--- src/rtl/net_pkg.sv ---
// net_sync shared types: player record, packet types, TX states, packers.
// Board sync (NET_BOARD_SYNC_EN) uses CELLS_PER_PKT / CHUNK_W from here.
package net_pkg;

    typedef struct packed {
        logic [1:0] dir;
        logic [8:0] x;
        logic [8:0] y;
        logic [3:0] state;
    } player_rec_t;

    localparam logic [2:0] PKT_PLAYER = 3'b000;
    localparam logic [2:0] PKT_BOARD  = 3'b001;
    localparam logic [2:0] PKT_ACK    = 3'b111;

    localparam int CELLS_PER_PKT = 5;
    localparam int CHUNK_BITS    = CELLS_PER_PKT * 4;
    localparam int CHUNK_W       = 7;

    typedef enum logic [1:0] {
        TX_IDLE,
        TX_SEND,
        TX_WAIT_ACK,
        TX_DROP
    } tx_state_t;

    function automatic logic [31:0] pack_player(
        input logic [1:0]  id,
        input player_rec_t rec,
        input logic [2:0]  gstate
    );
        return {id, rec, gstate, PKT_PLAYER};
    endfunction

    // cells is in wire order: cell 0 in the top nibble
    function automatic logic [31:0] pack_board(
        input logic [1:0]         id,
        input logic [CHUNK_W-1:0] chunk,
        input logic [19:0]        cells
    );
        return {id, chunk, cells, PKT_BOARD};
    endfunction

endpackage

--- src/rtl/net_sync_if.sv ---
// Serial link bundle between net_sync (master) and the serial_tx/rx pair.
// Used identically with or without NET_BOARD_SYNC_EN.
interface net_sync_if;
    logic [31:0] rx_data;
    logic        rx_valid;
    logic        tx_ready;
    logic [31:0] tx_data;
    logic        tx_trigger;

    modport master (
        input  rx_data, rx_valid, tx_ready,
        output tx_data, tx_trigger
    );

    modport slave (
        output rx_data, rx_valid, tx_ready,
        input  tx_data, tx_trigger
    );
endinterface

--- src/rtl/net_sync_picker.sv ---
// dirty_chunk_picker: lowest dirty grid chunk at/after ptr, else lowest overall.
// Instantiated by net_sync only when NET_BOARD_SYNC_EN is defined.
module dirty_chunk_picker
    import net_pkg::*;
#(
    parameter int NUM_CHUNKS = 21
) (
    input  logic [NUM_CHUNKS*CHUNK_BITS-1:0] local_grid,
    input  logic [NUM_CHUNKS*CHUNK_BITS-1:0] sent_grid,
    input  logic [CHUNK_W-1:0]               ptr,
    output logic [CHUNK_W-1:0]               idx,
    output logic                             valid
);

    logic [NUM_CHUNKS-1:0] dirty;
    logic [CHUNK_W-1:0]    hi;
    logic [CHUNK_W-1:0]    lo;
    logic                  hi_ok;

    always_comb begin
        for (int c = 0; c < NUM_CHUNKS; c++) begin
            dirty[c] = local_grid[c*CHUNK_BITS +: CHUNK_BITS]
                    != sent_grid[c*CHUNK_BITS +: CHUNK_BITS];
        end
    end

    // Scanning downward leaves the lowest match in each candidate
    always_comb begin
        hi    = '0;
        lo    = '0;
        hi_ok = 1'b0;
        for (int c = NUM_CHUNKS - 1; c >= 0; c--) begin
            if (dirty[c]) begin
                lo = CHUNK_W'(c);
                if (c >= int'(ptr)) begin
                    hi    = CHUNK_W'(c);
                    hi_ok = 1'b1;
                end
            end
        end
        valid = |dirty;
        idx   = hi_ok ? hi : lo;
    end

endmodule

--- src/rtl/net_sync.sv ---
// net_sync: ACK-gated player/board sync engine over a 32-bit serial link.
// Define NET_BOARD_SYNC_EN to enable board chunk TX (host) and RX (others).
module net_sync
    import net_pkg::*;
#(
    parameter int NUM_PLAYERS = 4,
    parameter int GRID_CELLS  = 104,
    parameter int ACK_TIMEOUT = 2_000_000,
    parameter int MAX_RETRY   = 3
) (
    input  logic                                clk,
    input  logic                                rst,
    input  logic [1:0]                          player_id,
    input  player_rec_t                         local_rec,
    input  logic [2:0]                          local_game_state,
    input  logic [GRID_CELLS*4-1:0]             local_grid,
    net_sync_if.master                          link,
    output player_rec_t [NUM_PLAYERS-1:0]       players,
    output logic [2:0]                          game_state_out,
    output logic [GRID_CELLS*4-1:0]             grid_out,
    output logic                                link_fault,
    output logic [1:0]                          tx_fsm
);

    localparam int NUM_CHUNKS = (GRID_CELLS + CELLS_PER_PKT - 1) / CELLS_PER_PKT;
    localparam int PAD_BITS   = NUM_CHUNKS * CHUNK_BITS;
    localparam int TW         = $clog2(ACK_TIMEOUT + 1);
    localparam int RW         = $clog2(MAX_RETRY + 1);

    tx_state_t   state;
    logic [TW-1:0] timer;
    logic [RW-1:0] retry;
    logic [26:0] last_sent;
    logic [26:0] fly_rec;
    logic [26:0] cur;
    logic [2:0]  gstate;
    logic        host;
    logic        ack;
    logic [2:0]  rx_type;
    logic [1:0]  rx_id;

    assign host    = player_id == 2'd0;
    assign gstate  = host ? local_game_state : 3'b000;
    assign cur     = {local_rec, gstate};
    assign rx_type = link.rx_data[2:0];
    assign rx_id   = link.rx_data[31:30];
    assign ack     = link.rx_valid && rx_type == PKT_ACK;
    assign tx_fsm  = state;

`ifdef NET_BOARD_SYNC_EN
    logic [PAD_BITS-1:0]   grid_pad;
    logic [PAD_BITS-1:0]   sent_grid;
    logic [CHUNK_W-1:0]    ptr;
    logic [CHUNK_W-1:0]    pick;
    logic                  pick_ok;
    logic [CHUNK_BITS-1:0] pick_cells;
    logic [19:0]           pick_wire;
    logic [CHUNK_W-1:0]    fly_idx;
    logic [CHUNK_BITS-1:0] fly_cells;
    logic                  fly_board;
    logic [CHUNK_W-1:0]    rx_chunk;
    logic                  board_rx;

    // Cells past GRID_CELLS are zero in both copies, so they never look dirty
    assign grid_pad   = PAD_BITS'(local_grid);
    assign pick_cells = grid_pad[int'(pick)*CHUNK_BITS +: CHUNK_BITS];
    assign rx_chunk   = link.rx_data[29:23];
    assign board_rx   = link.rx_valid && rx_type == PKT_BOARD
                     && rx_id == 2'd0 && int'(rx_chunk) < NUM_CHUNKS;

    always_comb begin
        pick_wire = '0;
        for (int k = 0; k < CELLS_PER_PKT; k++) begin
            pick_wire[19-4*k -: 4] = pick_cells[4*k +: 4];
        end
    end

    dirty_chunk_picker #(
        .NUM_CHUNKS(NUM_CHUNKS)
    ) u_pick (
        .local_grid(grid_pad),
        .sent_grid (sent_grid),
        .ptr       (ptr),
        .idx       (pick),
        .valid     (pick_ok)
    );
`endif

    always_ff @(posedge clk) begin
        if (rst) begin
            state           <= TX_IDLE;
            link.tx_data    <= '0;
            link.tx_trigger <= 1'b0;
            timer           <= '0;
            retry           <= '0;
            link_fault      <= 1'b0;
            last_sent       <= '0;
            fly_rec         <= '0;
`ifdef NET_BOARD_SYNC_EN
            sent_grid       <= '0;
            ptr             <= '0;
            fly_idx         <= '0;
            fly_cells       <= '0;
            fly_board       <= 1'b0;
`endif
        end else begin
            link.tx_trigger <= 1'b0;
            unique case (state)
                TX_IDLE: begin
                    if (cur != last_sent) begin
                        fly_rec         <= cur;
                        link.tx_data    <= pack_player(player_id, local_rec, gstate);
                        link.tx_trigger <= 1'b1;
                        state           <= TX_SEND;
`ifdef NET_BOARD_SYNC_EN
                        fly_board       <= 1'b0;
                    end else if (host && pick_ok) begin
                        fly_idx         <= pick;
                        fly_cells       <= pick_cells;
                        fly_board       <= 1'b1;
                        link.tx_data    <= pack_board(player_id, pick, pick_wire);
                        link.tx_trigger <= 1'b1;
                        state           <= TX_SEND;
`endif
                    end
                end
                TX_SEND: begin
                    if (link.tx_ready) begin
                        timer <= '0;
                        state <= TX_WAIT_ACK;
                    end
                end
                TX_WAIT_ACK: begin
                    if (ack) begin
`ifdef NET_BOARD_SYNC_EN
                        if (fly_board) begin
                            sent_grid[int'(fly_idx)*CHUNK_BITS +: CHUNK_BITS] <= fly_cells;
                            ptr <= (int'(fly_idx) == NUM_CHUNKS - 1) ? '0 : fly_idx + 1'b1;
                        end else
`endif
                        last_sent  <= fly_rec;
                        retry      <= '0;
                        link_fault <= 1'b0;
                        state      <= TX_IDLE;
                    end else if (timer == TW'(ACK_TIMEOUT - 1)) begin
                        if (retry < RW'(MAX_RETRY)) begin
                            retry           <= retry + 1'b1;
                            link.tx_trigger <= 1'b1;
                            state           <= TX_SEND;
                        end else begin
                            state <= TX_DROP;
                        end
                    end else begin
                        timer <= timer + 1'b1;
                    end
                end
                TX_DROP: begin
                    link_fault <= 1'b1;
                    retry      <= '0;
                    state      <= TX_IDLE;
                end
            endcase
        end
    end

    always_ff @(posedge clk) begin
        if (rst) begin
            players        <= '0;
            game_state_out <= '0;
            grid_out       <= '0;
        end else begin
            if (link.rx_valid && rx_type == PKT_PLAYER
                && rx_id != player_id && int'(rx_id) < NUM_PLAYERS) begin
                players[rx_id] <= link.rx_data[29:6];
                if (rx_id == 2'd0) game_state_out <= link.rx_data[5:3];
            end
            // Local slot is written last so it overrides any RX write
            players[player_id] <= local_rec;
`ifdef NET_BOARD_SYNC_EN
            if (host) begin
                grid_out <= local_grid;
            end else if (board_rx) begin
                for (int k = 0; k < CELLS_PER_PKT; k++) begin
                    if (int'(rx_chunk)*CELLS_PER_PKT + k < GRID_CELLS) begin
                        grid_out[(int'(rx_chunk)*CELLS_PER_PKT + k)*4 +: 4]
                            <= link.rx_data[22-4*k -: 4];
                    end
                end
            end
`else
            grid_out <= local_grid;
`endif
        end
    end

endmodule

--- src/flat_wrapper.sv ---
// flat-port wrapper written by rule: the top's interface ports become plain ports
module net_sync_flat import net_pkg::*;
#(
    parameter int NUM_PLAYERS = 4,
    parameter int GRID_CELLS  = 104,
    parameter int ACK_TIMEOUT = 2_000_000,
    parameter int MAX_RETRY   = 3
)
  (clk, rst, player_id, local_rec, local_game_state, local_grid, players, game_state_out, grid_out, link_fault, tx_fsm, link_rx_data, link_rx_valid, link_tx_ready, link_tx_data, link_tx_trigger);
  net_sync_if link_i ();
  input  logic clk;
  input  logic rst;
  input  logic [1:0] player_id;
  input  player_rec_t local_rec;
  input  logic [2:0] local_game_state;
  input  logic [GRID_CELLS*4-1:0] local_grid;
  output player_rec_t [NUM_PLAYERS-1:0] players;
  output logic [2:0] game_state_out;
  output logic [GRID_CELLS*4-1:0] grid_out;
  output logic link_fault;
  output logic [1:0] tx_fsm;
  input wire logic [$bits(link_i.rx_data)-1:0] link_rx_data;
  input wire logic [$bits(link_i.rx_valid)-1:0] link_rx_valid;
  input wire logic [$bits(link_i.tx_ready)-1:0] link_tx_ready;
  output wire logic [$bits(link_i.tx_data)-1:0] link_tx_data;
  output wire logic [$bits(link_i.tx_trigger)-1:0] link_tx_trigger;
  assign link_i.rx_data = link_rx_data;
  assign link_i.rx_valid = link_rx_valid;
  assign link_i.tx_ready = link_tx_ready;
  assign link_tx_data = link_i.tx_data;
  assign link_tx_trigger = link_i.tx_trigger;
  net_sync #(.NUM_PLAYERS(NUM_PLAYERS), .GRID_CELLS(GRID_CELLS), .ACK_TIMEOUT(ACK_TIMEOUT), .MAX_RETRY(MAX_RETRY)) u_core (.clk(clk), .rst(rst), .player_id(player_id), .local_rec(local_rec), .local_game_state(local_game_state), .local_grid(local_grid), .link(link_i), .players(players), .game_state_out(game_state_out), .grid_out(grid_out), .link_fault(link_fault), .tx_fsm(tx_fsm));
endmodule
--- config.mk ---
export PLATFORM = asap7
export DESIGN_NAME = net_sync_flat
export DESIGN_NICKNAME = d
export VERILOG_FILES = /design/src/rtl/net_pkg.sv /design/src/rtl/net_sync_if.sv /design/src/rtl/net_sync_picker.sv /design/src/rtl/net_sync.sv /design/src/flat_wrapper.sv
export SDC_FILE = /design/constraint.sdc
export NUM_CORES = 1
export LEC_CHECK = 0
export ABC_AREA = 1
export BUFFER_PORTS_ARGS = -buffer_cell BUFx2_ASAP7_75t_R
export CORE_AREA = 1 1 34.2 34.4
export CORNER = TC
export DETAILED_ROUTE_END_ITERATION = 10
export DIE_AREA = 0 0 35.2 35.4
export GPL_TIMING_DRIVEN = 0
export PLACE_DENSITY = 0.66
export SYNTH_ARGS = -nofsm -noshare
export SYNTH_HDL_FRONTEND = slang
export SYNTH_SLANG_ARGS = --single-unit
--- constraint.sdc ---
# times in ps, capacitances in fF
create_clock -name clk -period 342 [get_ports clk]
set_input_delay 34.2 -clock clk [delete_from_list [all_inputs] [get_ports clk]]
set_output_delay 34.2 -clock clk [all_outputs]
set_load 1 [all_outputs]
### Yosys cells after proc, flatten, opt, wreduce, memory -nomap -nowiden

Cells that the tools add are included.

| storage, ports and cells | value |
|---|---|
| output and inout bits | 551 |
| register bits after elaboration | 625 |

| operators by class | value |
|---|---|
| order comparisons | 5 |
| reduce and logical (&&, ||, !) cells | 18 |
| mux-type cells | 30 |
| equal/unequal tests | 14 |
| add/sub/neg operators | 2 |

Operator list:

| operator | count |
|---|---|
| bitwise mux 96 bit | 2 |
| 2-to-1 mux 96 bit | 2 |
| demux 24 bit (select 2 bit) | 2 |
| 2-to-1 mux 21 bit | 3 |
| 2-to-1 mux 24 bit | 2 |
| case mux 21 bit (2 select lines) | 1 |
| inequality test 27 bit | 1 |
| adder 21 x 1 -> 21 bit, second input constant | 1 |
| == test 21 bit, second input constant | 1 |
| 2-to-1 mux 2 bit | 8 |
| case mux 2 bit (4 select lines) | 1 |
| AND reduction 2 bit | 4 |
| zero test 2 bit | 3 |
| less-than comparator 2 x 3 -> 1 bit, second input constant | 2 |
| inequality test 2 bit, second input constant | 3 |
| inequality test 3 x 1 -> 1 bit, second input constant | 2 |
| AND reduction 3 bit | 2 |
| logical AND 1 bit | 5 |
| 2-to-1 mux 1 bit | 5 |
| == test 2 bit, second input constant | 2 |
| >= comparator 2 x 1 -> 1 bit, second input constant | 2 |
| inequality test 2 x 1 -> 1 bit, second input constant | 2 |
| case mux 1 bit (2 select lines) | 2 |
| case mux 2 bit (2 select lines) | 1 |
| 9 further kinds | 10 |

### Logic depth before layout (Yosys ltp)

Gate-level depths: netlist of the first run.

| logic depth | value |
|---|---|
| depth after elaboration | 8 |
| gate-level depth with buffers | 13 |

### Least setup slack after synthesis of the first run

Ideal clock, no wire load.

| path | value |
|---|---|
| path kind | flip-flop to flip-flop |
| from | reg u_core.state[0] (netlist: u_core.tx_fsm[0]) |
| to | reg u_core.timer[1] |
| setup time | 17.7 ps |
| slack | 46.0 ps |
| path buffers | 1 |
| arrival time | 278.3 ps |
| clock period less this slack | 296.0 ps |
| cell stages (with the launch flop) | 11 |
| path through | DFFHQNx1 > INVx3 > NOR2x2 > INVx2 > NOR2x2 > NOR2x1 > AOI21x1 > INVx1 > BUFx2 > NOR2x1 > OA21x2 |

| between the ends | value |
|---|---|
| word-level cells in the longest chain between the ends | 3 |
| elaborated cells on any way between the ends | 8 |

RTL lines:

| what | RTL line | source |
|---|---|---|
| start: declaration | net_sync.sv:30 | `tx_state_t state;` |
| start signal: assignment | net_sync.sv:91 | `state <= TX_IDLE;` |
| start signal: assignment | net_sync.sv:114 | `state <= TX_SEND;` |
| start signal: assignment | net_sync.sv:130 | `state <= TX_WAIT_ACK;` |
| == test 2 bit / == test 2 x 1 -> 1 bit (equally long branches) | net_sync.sv:108 | `unique case (state)` |
| inequality test 2 bit (no line) / nonzero test 2 bit (equally long branches) | n/a |  |
| AND reduction 4 bit (no line) | n/a |  |
| end signal: assignment | net_sync.sv:154 | `timer <= timer + 1'b1;` |
| end: declaration | net_sync.sv:31 | `logic [TW-1:0] timer;` |

Several ways; a longest one is shown, not always the timed one.
A chain may end at the register's enable or synchronous reset.

### Worst setup path in the final report of the first run

Same ends and word-level chain as after synthesis.

==> summary by stage, run 1 <==
Run status
The run finished with clean final reports.

Logic synthesis
The synthesized design contains 598 register bits. The most used flip-flop cell after synthesis is DFFHQNx1_ASAP7_75t_R. Counting distinct cell types in the post-synthesis netlist gives 34. For this run, the register share of the synthesized area comes to 53.75%. The average instance in the mapped netlist occupies 0.1293 sq um. The synthesized netlist cell count is 2509.

For this run, the number of Yosys warnings is 1. Summing every instance area after synthesis gives 324.4 sq um. The share of async-settable or async-resettable flops after synthesis is 0%.

Timing
Setup violations remaining at the end of the flow were counted as 0. Setup slack on the critical path of the routed design comes to 17.12 ps. The final clock period utilization by the worst path is 94.99%. The clock skew after layout is 9.561 ps. The highest attainable clock frequency is 3078 MHz. The relative slew slack is 69.63%.

The hold violation total from the final report was 0. The final number of max-transition violations is 0. The shortest clock period the worst path allows after layout is 324.9 ps. The transition time at the pin with the least slew margin is 97.18 ps.

GRT
The final global-route overflow total is 0. The aggregate global-route resource usage is 11.53%. Entering global routing, the biggest net connects 27 pins. The wire length of the first global-routing pass is 17.20 mm.

The via count of the first global-routing pass is 27033.

Power
For this design the ratio of total power to cell area is 9432 nW/um^2. The worst-case IR drop observed on VDD is 6.256 mV. Summed over all cells, the static leakage comes to 483.9 nW.

Run
Max-cap violations in this run came to 0.

Floorplan
The initial core utilization is 29.46%. The floorplan step set the die width to 35.20 um. In this run the vertical extent of the chip is 35.40 um.

1032 I/O pins were placed. The floorplan has 123 rows. The area of the core is 1101 sq um. The floorplan step defined a die boundary enclosing 1246 sq um.

Setup path
The biggest cell delay along the critical path is 69 ps. The slowest stage of the critical path belongs to the cell DFFHQNx1_ASAP7_75t_R. The startpoint-to-endpoint class of the critical path is register to register. The sum of buffers and inverters on the critical path is 4.

The peak fanout along the critical path is 10. The worst setup path is launched from a register. The type of destination of the critical path is a register. The critical path's top delay family is buffers and inverters. The critical path goes through INVx3 -> NOR2x2 -> INVx2 -> NOR2x2 -> NOR2x1 -> AOI21x1 -> INVx1 -> BUFx2 -> NOR2x1 -> OA21x2. The required arrival time at the worst endpoint is 425 ps.

The arrival time reported for the critical path endpoint is 408 ps.

Hold path
The min-delay analysis places its worst path in the category input port to register.

Placement
The final weighted congestion in routability-driven placement is 0.6170. The post-placement cell area is 408.2 sq um. After legalization and detailed placement, the total HPWL measured 9.366 mm.

Before CTS, the worst setup slack after placement is -4.092 ps. The count of buffers inserted at the top-level ports is 1025.

Drt
Using the TritonRoute via totals, the vias-per-cell ratio works out to 6.212. The first TritonRoute pass finished after 4 iterations. The post-detailed-route count of antenna-violating nets is 0.

The initial DRC count is 559. The number of remaining DRC errors is 0. Dividing the detail-routed wire length by the instance count gives 2.650 um. The final layout contains routed wiring with a total length of 14.11 mm. Summing over every cut layer, the via total after detailed routing is 33075.

CTS
Buffers inserted during clock tree synthesis total 34. The maximum clock path buffer count is 3. The clock tree root buffer cell is BUFx8_ASAP7_75t_R. The clock transition at the registers of the reported paths is 18 ps.

The clock net sink count is 598. Clock latency on the worst-skew pair, taken at its later pin, is 98 ps. The TritonCTS clock tree is done. The H-tree depth is 2. The number of gates resized after CTS was 0.

Finish
The number of antenna diodes in the final layout is 0. For this run, the post-layout net count is 5472. At the end of the flow the core is filled with cells to 47.89%. After routing the design area is 527.3 sq um. The area growth from synthesis to layout is 62.52%.

The share of final-layout standard cells stronger than drive strength 1 is 66.83%.
cells in the mapped netlist, types with 2 or more instances:
library cell	number	area [sq um]
INVx1_ASAP7_75t_R	656	28.69
DFFHQNx1_ASAP7_75t_R	598	174.4
AND2x2_ASAP7_75t_R	499	43.65
OA21x2_ASAP7_75t_R	137	13.98
BUFx2_ASAP7_75t_R	104	7.582
NAND2x1_ASAP7_75t_R	99	8.661
AOI21x1_ASAP7_75t_R	71	8.281
NOR2x1_ASAP7_75t_R	70	6.124
AO32x1_ASAP7_75t_R	48	5.599
AO21x1_ASAP7_75t_R	38	3.324
OAI21x1_ASAP7_75t_R	36	4.199
NOR2x2_ASAP7_75t_R	27	3.937
OA211x2_ASAP7_75t_R	27	3.149
XOR2x2_ASAP7_75t_R	20	3.208
AND3x1_ASAP7_75t_R	17	1.487
BUFx3_ASAP7_75t_R	10	0.8748
NAND3x1_ASAP7_75t_R	8	1.283
BUFx12f_ASAP7_75t_R	6	1.575
OR3x1_ASAP7_75t_R	6	0.5249
XNOR2x2_ASAP7_75t_R	6	0.9623
AND4x1_ASAP7_75t_R	4	0.4082
OR4x1_ASAP7_75t_R	4	0.4082
AOI22x1_ASAP7_75t_R	2	0.2916
BUFx5_ASAP7_75t_R	2	0.2333
INVx2_ASAP7_75t_R	2	0.1166
NAND2x2_ASAP7_75t_R	2	0.2916
NOR3x1_ASAP7_75t_R	2	0.3208
OR2x2_ASAP7_75t_R	2	0.1750
flip-flops by register name, summed over array words and instances, names as in the netlist:
name                    count
u_core.retry                2
u_core.link.tx_trigger      1
u_core.grid_out           416
u_core.players             96
u_core.timer               21
u_core.link.tx_data         3
u_core.tx_fsm               2
u_core.link_fault           1
u_core.fly_rec             26
u_core.game_state_out       3
u_core.last_sent           27
worst reg2reg max path, delay by kind of cell, from the launching register on:
family / cells / stage delay, ps
and+or+nand+nor: 4 / 88
buffers and inverters: 4 / 101
DFF: 1 / 69
AOI/OAI and AO/OA: 2 / 53
cell type report:
type	instances	area [sq um]
Sequential cell	598	174.4
Multi-Input combinational cell	1128	110.8
Clock buffer	51	14.38
Tie cell	3	0.1312
Clock inverter	10	1.196
Buffer	123	10.37
Tap cell	308	8.981
Inverter	659	28.88
Fill cell	4594	573.8
Timing Repair Buffer	2444	178.2
worst paths after layout:
check                        start              endpoint  slack, ps  depth (start not counted)
hold reg to reg    u_core.retry[1]       u_core.retry[1]         57                          1
setup / recovery  u_core.tx_fsm[0]       u_core.timer[1]         17                         10
setup reg to reg  u_core.tx_fsm[0]       u_core.timer[1]         17                         10
hold / removal     local_grid[375]  u_core.grid_out[375]          5                          5
cell usage in the layout (no fill, tap or decap), types with 5 or more instances in the layout:
cell / instances
BUFx8_ASAP7_75t_R: 5
DFFHQNx1_ASAP7_75t_R: 598
AND2x2_ASAP7_75t_R: 499
BUFx2_ASAP7_75t_R: 2550
XNOR2x2_ASAP7_75t_R: 6
BUFx16f_ASAP7_75t_R: 30
INVx3_ASAP7_75t_R: 5
AO21x1_ASAP7_75t_R: 38
OA21x2_ASAP7_75t_R: 137
NOR2x1_ASAP7_75t_R: 70
OR3x1_ASAP7_75t_R: 6
XOR2x2_ASAP7_75t_R: 20
AND3x1_ASAP7_75t_R: 17
BUFx12f_ASAP7_75t_R: 6
NAND3x1_ASAP7_75t_R: 8
AOI21x1_ASAP7_75t_R: 71
NAND2x1_ASAP7_75t_R: 99
OA211x2_ASAP7_75t_R: 27
INVx1_ASAP7_75t_R: 656
BUFx24_ASAP7_75t_R: 6
NOR2x2_ASAP7_75t_R: 27
OAI21x1_ASAP7_75t_R: 36
AO32x1_ASAP7_75t_R: 48
BUFx3_ASAP7_75t_R: 12
metrics by stage:
step                hold WS, ps  cells  setup TNS [ps]  total power, mW
finish                    5.230   5324               0            4.973
global placement          55.07   3844          -6.705            3.035
detailed placement        56.16   3844          -32.68            3.038
global route             -1.368   5324         -0.3066            5.068
floorplan                 41.12   2511               0            2.717
CTS                      -51.38   4688               0            4.808
cells by family after synthesis:
logic type / Yosys count / share of synthesized area (%)
other: 1 / 0.01348
AOI/OAI and AO/OA: 360 / 12.02
xor gates and xnor gates: 27 / 1.339
DFF: 598 / 53.75
and+or+nand+nor: 741 / 20.78
buffers and inverters: 782 / 12.10
routing by layer:
metal	global-route usage [%]	share of wire [%]	wire length [um]	vias up
M1	-	-	-	12261
M2	21.40	29	4158	16964
M3	22.31	48	6711	3066
M4	6.653	15	2149	772
M5	6.656	7.7	1085	12
M6	0	0.0071	1	0
M7	0	0	0	-
power by group:
| group | leakage (nW) | switching [mW] | internal (mW) |
|---|---|---|---|
| Sequential | 135 | 0.0561 | 2.17 |
| Clock | 23.6 | 0.778 | 0.908 |
| Combinational | 325 | 0.467 | 0.591 |
| Total | 484 | 1.30 | 3.67 |
timing repair:
| item | in CTS | in global routing |
|---|---|---|
| setup buffers | 0 | 2 |
| hold buffers | 783 | 634 |
| setup endpoints to repair | 0 | 4 |
| endpoints found under the hold margin | 545 | 321 |
No activity file was read; power rests on OpenSTA's default activity.
==> run 2: changes to the inputs <==
- CORE_AREA: 1 1 34.2 34.4 -> 1 1 34.3 34.5
- DIE_AREA: 0 0 35.2 35.4 -> 0 0 35.3 35.5
- SYNTH_HIERARCHICAL: default -> 1
- SYNTH_MINIMUM_KEEP_SIZE: default -> 0
==> run 2 against run 1 <==
  * Sequential cell count did not move
  * Clock skew rose by 0.77 ps
  * Critical endpoint is now u_core/timer[17]
  * Via count rose by 2.2%
  * Sequential share of layout area fell by 1.0 points
  * Die area rose by 0.57%
  * Sequential power rose by 2%
  * Global-route usage rose by 0.40 points
==> summary by stage, run 2 <==
Run status
The flow ran to the end, and the final reports show no timing, DRC or antenna violations.

Finish
The area added between synthesis and finish is 65.80%. The number of nets in the layout came to 5644 (+3.1%). The flip-flop count of the largest register after layout was 416 (unchanged). The non-filler instance count after layout is 5497 (+3.2%). The largest registers in the layout are u_core/grid_out (416), u_core/players (96), u_core/last_sent (27). The share of final-layout standard cells stronger than drive strength 1 is 64.85% (-2.0 points). The layout filler cell count is 4648 (+1.2%). The register containing the most flip-flops in the final layout is u_core/grid_out. The final antenna diode count is 0 (unchanged).

The library cell used most frequently in the layout, excluding fill and tap cells, is BUFx2_ASAP7_75t_R. The top cell types in the final layout, fill and taps aside, are 2747 x BUFx2_ASAP7_75t_R, 607 x INVx1_ASAP7_75t_R, 598 x DFFHQNx1_ASAP7_75t_R.

Timing
Setup repair after global routing left no endpoint under its margin. The worst hold slack came to 4.552 ps (-0.6785 ps). The transition time at the pin with the least slew margin is 114.6 ps (+17.43 ps). The hold violation total from the final report is 0 (unchanged). The relative slew slack is 64.18% (-5.4 points). The final clock period utilization by the worst path is 95.55% (+0.55 points). The number of setup violations in the final report is 0 (unchanged).

The highest attainable clock frequency is 3060 MHz (-0.58%). The aggregate negative setup slack is 0 ps (unchanged). The final number of max-transition violations is 0 (unchanged). The shortest clock period the worst path allows after layout was 326.8 ps (+1.887 ps). The clock skew after layout is 10.33 ps (+0.7670 ps).

Logic synthesis
The post-synthesis compound-gate area fraction came to 13.52% (+1.5 points). The number of synthesis warnings is 33 (+32). The largest family of logic cells by synthesized area is simple AND/OR/NAND/NOR gates. The synthesized netlist cell count is 2496 (-0.52%).

The area fraction in and, or, nand and nor cells after synthesis was 20.20% (-0.58 points). The adder and majority gate portion of the synthesized area is 0% (unchanged). The post-synthesis cell type count is 34 (unchanged).

The number of storage elements in the synthesis netlist is 598 (unchanged). The mean cell area of the mapped netlist is 0.1314 sq um (+1.6%). The proportion of netlist area held by the largest area contributor is 53.16% (-0.59 points).

The netlist area before placement came to 328.0 sq um (+1.1%). The most frequent cell after synthesis is INVx1_ASAP7_75t_R. The sequential-to-total area share from yosys stat is 53.16% (-0.59 points). The share of async-settable or async-resettable flops after synthesis is 0% (unchanged).

The most used flip-flop cell after synthesis is DFFHQNx1_ASAP7_75t_R. The fraction of synthesized cell area in xor and xnor cells came to 1.516% (+0.18 points). After synthesis, the cell types taking the most area are DFFHQNx1_ASAP7_75t_R 53%, AND2x2_ASAP7_75t_R 11%, INVx1_ASAP7_75t_R 8.1%, AOI21x1_ASAP7_75t_R 6.9%, NAND2x1_ASAP7_75t_R 4.6%. The commonest cells after synthesis are 607 x INVx1_ASAP7_75t_R, 598 x DFFHQNx1_ASAP7_75t_R, 430 x AND2x2_ASAP7_75t_R. Summed over all instances, the cell type with the most area after synthesis is DFFHQNx1_ASAP7_75t_R.

Setup path
The cell that appears most often on the critical path is AOI21x1_ASAP7_75t_R. The biggest cell delay along the critical path is 65 ps (-4 ps). The sum of buffers and inverters on the critical path is 3 (-1).

The peak fanout along the critical path came to 10 (unchanged). Among all stages on the critical path, the largest delay is contributed by DFFHQNx1_ASAP7_75t_R. The critical path's top delay family is simple AND/OR/NAND/NOR gates. Walking the worst path, the cells encountered are NOR2x2 -> NAND2x2 -> INVx2 -> NAND2x1 -> NOR2x1 -> INVx1 -> OAI21x1 -> AOI21x1 -> BUFx4f -> NAND3x1 -> AOI21x1.

STA classifies the critical path endpoint as a register. The category of the worst setup path launch point is a register. The critical path is of the register to register type. The arrival time reported for the critical path endpoint was 407 ps (about the same). The required arrival time at the worst endpoint is 422 ps (-3 ps).

Floorplan
The die outline area is 1253 sq um (+0.57%). The initial core utilization is 29.69% (+0.23 points). The floorplan die height is 35.50 um (+0.28%). The cell row count is 123 (unchanged). The top-level port count is 1032 (unchanged).

The die extent in x is 35.30 um (+0.28%). The area of the core is 1105 sq um (+0.33%).

CTS
The clock net sink count is 598 (unchanged). TritonCTS built the clock tree. The clock transition at the registers of the reported paths is 17 ps (about the same).

The number of buffers created by CTS came to 35 (+2.9%). The maximum clock path buffer count is 3 (unchanged). The clock latency reported for the late side of the worst-skew pair is 100 ps (+3 ps). The H-tree depth is 2 (unchanged). In this run the clock root is driven by a BUFx8_ASAP7_75t_R.

GRT
The aggregate global-route resource usage is 11.94% (+0.40 points). The final global-route overflow total is 0 (unchanged). The wire length of the first global-routing pass is 17.61 mm (+2.4%). The pin count of the biggest net entering global routing is 27 (unchanged).

The via count of the first global-routing pass was 26800 (-0.86%).

Placement
The final weighted congestion in routability-driven placement is 0.6347 (+2.9%). The count of buffers inserted at the top-level ports is 1009 (-1.6%). The number of placed instances with taps included is 3815 (-0.75%). The final HPWL from detailed placement was 10.07 mm (+7.6%).

Drt
The number of vias per cell is 6.148 (-1.0%). The average wire length per cell after detail routing is 2.713 um (+2.4%). The number of remaining DRC errors is 0 (unchanged). The total via count after detailed routing is 33797 (+2.2%). The number of iterations in the first detailed-routing pass is 4 (unchanged).

The post-detailed-route count of antenna-violating nets is 0 (unchanged). The initial DRC count was 465 (-17%). The wire length after detailed routing is 14.92 mm (+5.7%).

Run
The number of maximum-capacitance violations is 0 (unchanged).

Power
The power per standard cell area is 9638 nW/um^2 (+2.2%). The final total power is 5.242 mW (+5.4%). The largest vdd supply drop is 5.455 mV (-13%). The leakage power is 492.6 nW (+1.8%).

Hold path
The worst min-delay path class is input port to register.
## run 2: changes by cell type in the layout (fill, tap and decap cells not counted), moves of 24 or more
cell | previous run | this run
OA211x2_ASAP7_75t_R | 27 | 1
OA21x2_ASAP7_75t_R | 137 | 44
NOR2x2_ASAP7_75t_R | 27 | 3
NAND2x1_ASAP7_75t_R | 99 | 173
AND2x2_ASAP7_75t_R | 499 | 430
AOI22x1_ASAP7_75t_R | 2 | 48
BUFx2_ASAP7_75t_R | 2550 | 2747
INVx1_ASAP7_75t_R | 656 | 607
NOR2x1_ASAP7_75t_R | 70 | 46
AO32x1_ASAP7_75t_R | 48 | 1
AOI21x1_ASAP7_75t_R | 71 | 195
## run 2: worst register-to-register path, stage delays in order (launching register included)
cell                  delay, ps
DFFHQNx1_ASAP7_75t_R         65
NOR2x2_ASAP7_75t_R           25
NAND2x2_ASAP7_75t_R          25
INVx2_ASAP7_75t_R            15
NAND2x1_ASAP7_75t_R          17
NOR2x1_ASAP7_75t_R           21
INVx1_ASAP7_75t_R            28
OAI21x1_ASAP7_75t_R          15
AOI21x1_ASAP7_75t_R          25
BUFx4f_ASAP7_75t_R           39
NAND3x1_ASAP7_75t_R          18
AOI21x1_ASAP7_75t_R          13
## run 2: worst paths after layout
check,from,to,slack [ps],cells after the start
setup / recovery,u_core/timer[0],u_core/timer[17],15,11
hold / removal,link_rx_data[14],u_core/players[8],5,5
hold reg to reg,u_core/game_state_out[0],u_core/game_state_out[0],55,1
setup reg to reg,u_core/timer[0],u_core/timer[17],15,11
## run 2: metrics by stage
stage / area, sq um / worst slack (ps) / util [%]
after floorplan: 328.1 / 26.82 / -
after global placement: 410.6 / -4.155 / 37.17
after detailed placement: 410.6 / -5.274 / 37.17
after CTS: 482.5 / 2.304 / 43.68
after global routing: 543.8 / 0.1535 / 49.23
final: 543.8 / 15.23 / 49.23
## run 2: cell type report
| type | count | area, sq um | share of cell area, % |
|---|---|---|---|
| Clock buffer | 49 | 13.33 | 2.450 |
| Inverter | 613 | 26.91 | 4.949 |
| Multi-Input combinational cell | 1146 | 115.6 | 21.26 |
| Sequential cell | 598 | 174.4 | 32.06 |
| Tap cell | 308 | 8.981 | 1.651 |
| Buffer | 138 | 11.12 | 2.046 |
| Timing Repair Buffer | 2628 | 191.7 | 35.24 |
| Tie cell | 3 | 0.1312 | 0.02413 |
| Clock inverter | 14 | 1.677 | 0.3083 |
## run 2: routing by layer
metal / GRT usage (%) / up-vias / routed length (um)
M7: 0.1190 / - / 29
M4: 6.306 / 829 / 1971
M1: - / 12594 / -
M2: 22.74 / 17209 / 4730
M6: 0.05462 / 10 / 3
M3: 23.23 / 3139 / 6923
M5: 6.545 / 16 / 1257
## run 2: what timing repair did
item	in CTS	in global routing
hold buffers	777	840
endpoints found under the hold margin	545	423
gates resized for setup	1	1
pin swaps	1	0
setup buffers	1	1
setup endpoints to repair	13	15
## run 2: power breakdown
part	switching, mW	internal (mW)	leakage, nW
sequential	0.0567	2.21	135
combinational	0.660	0.677	335
clock	0.792	0.844	22.6
total	1.51	3.73	493
## run 2: kinds of logic after synthesis
logic type | after synthesis
and+or+nand+nor | 726
buffers and inverters | 751
other | 1
DFF | 598
xor gates and xnor gates | 31
AOI/OAI and AO/OA | 389
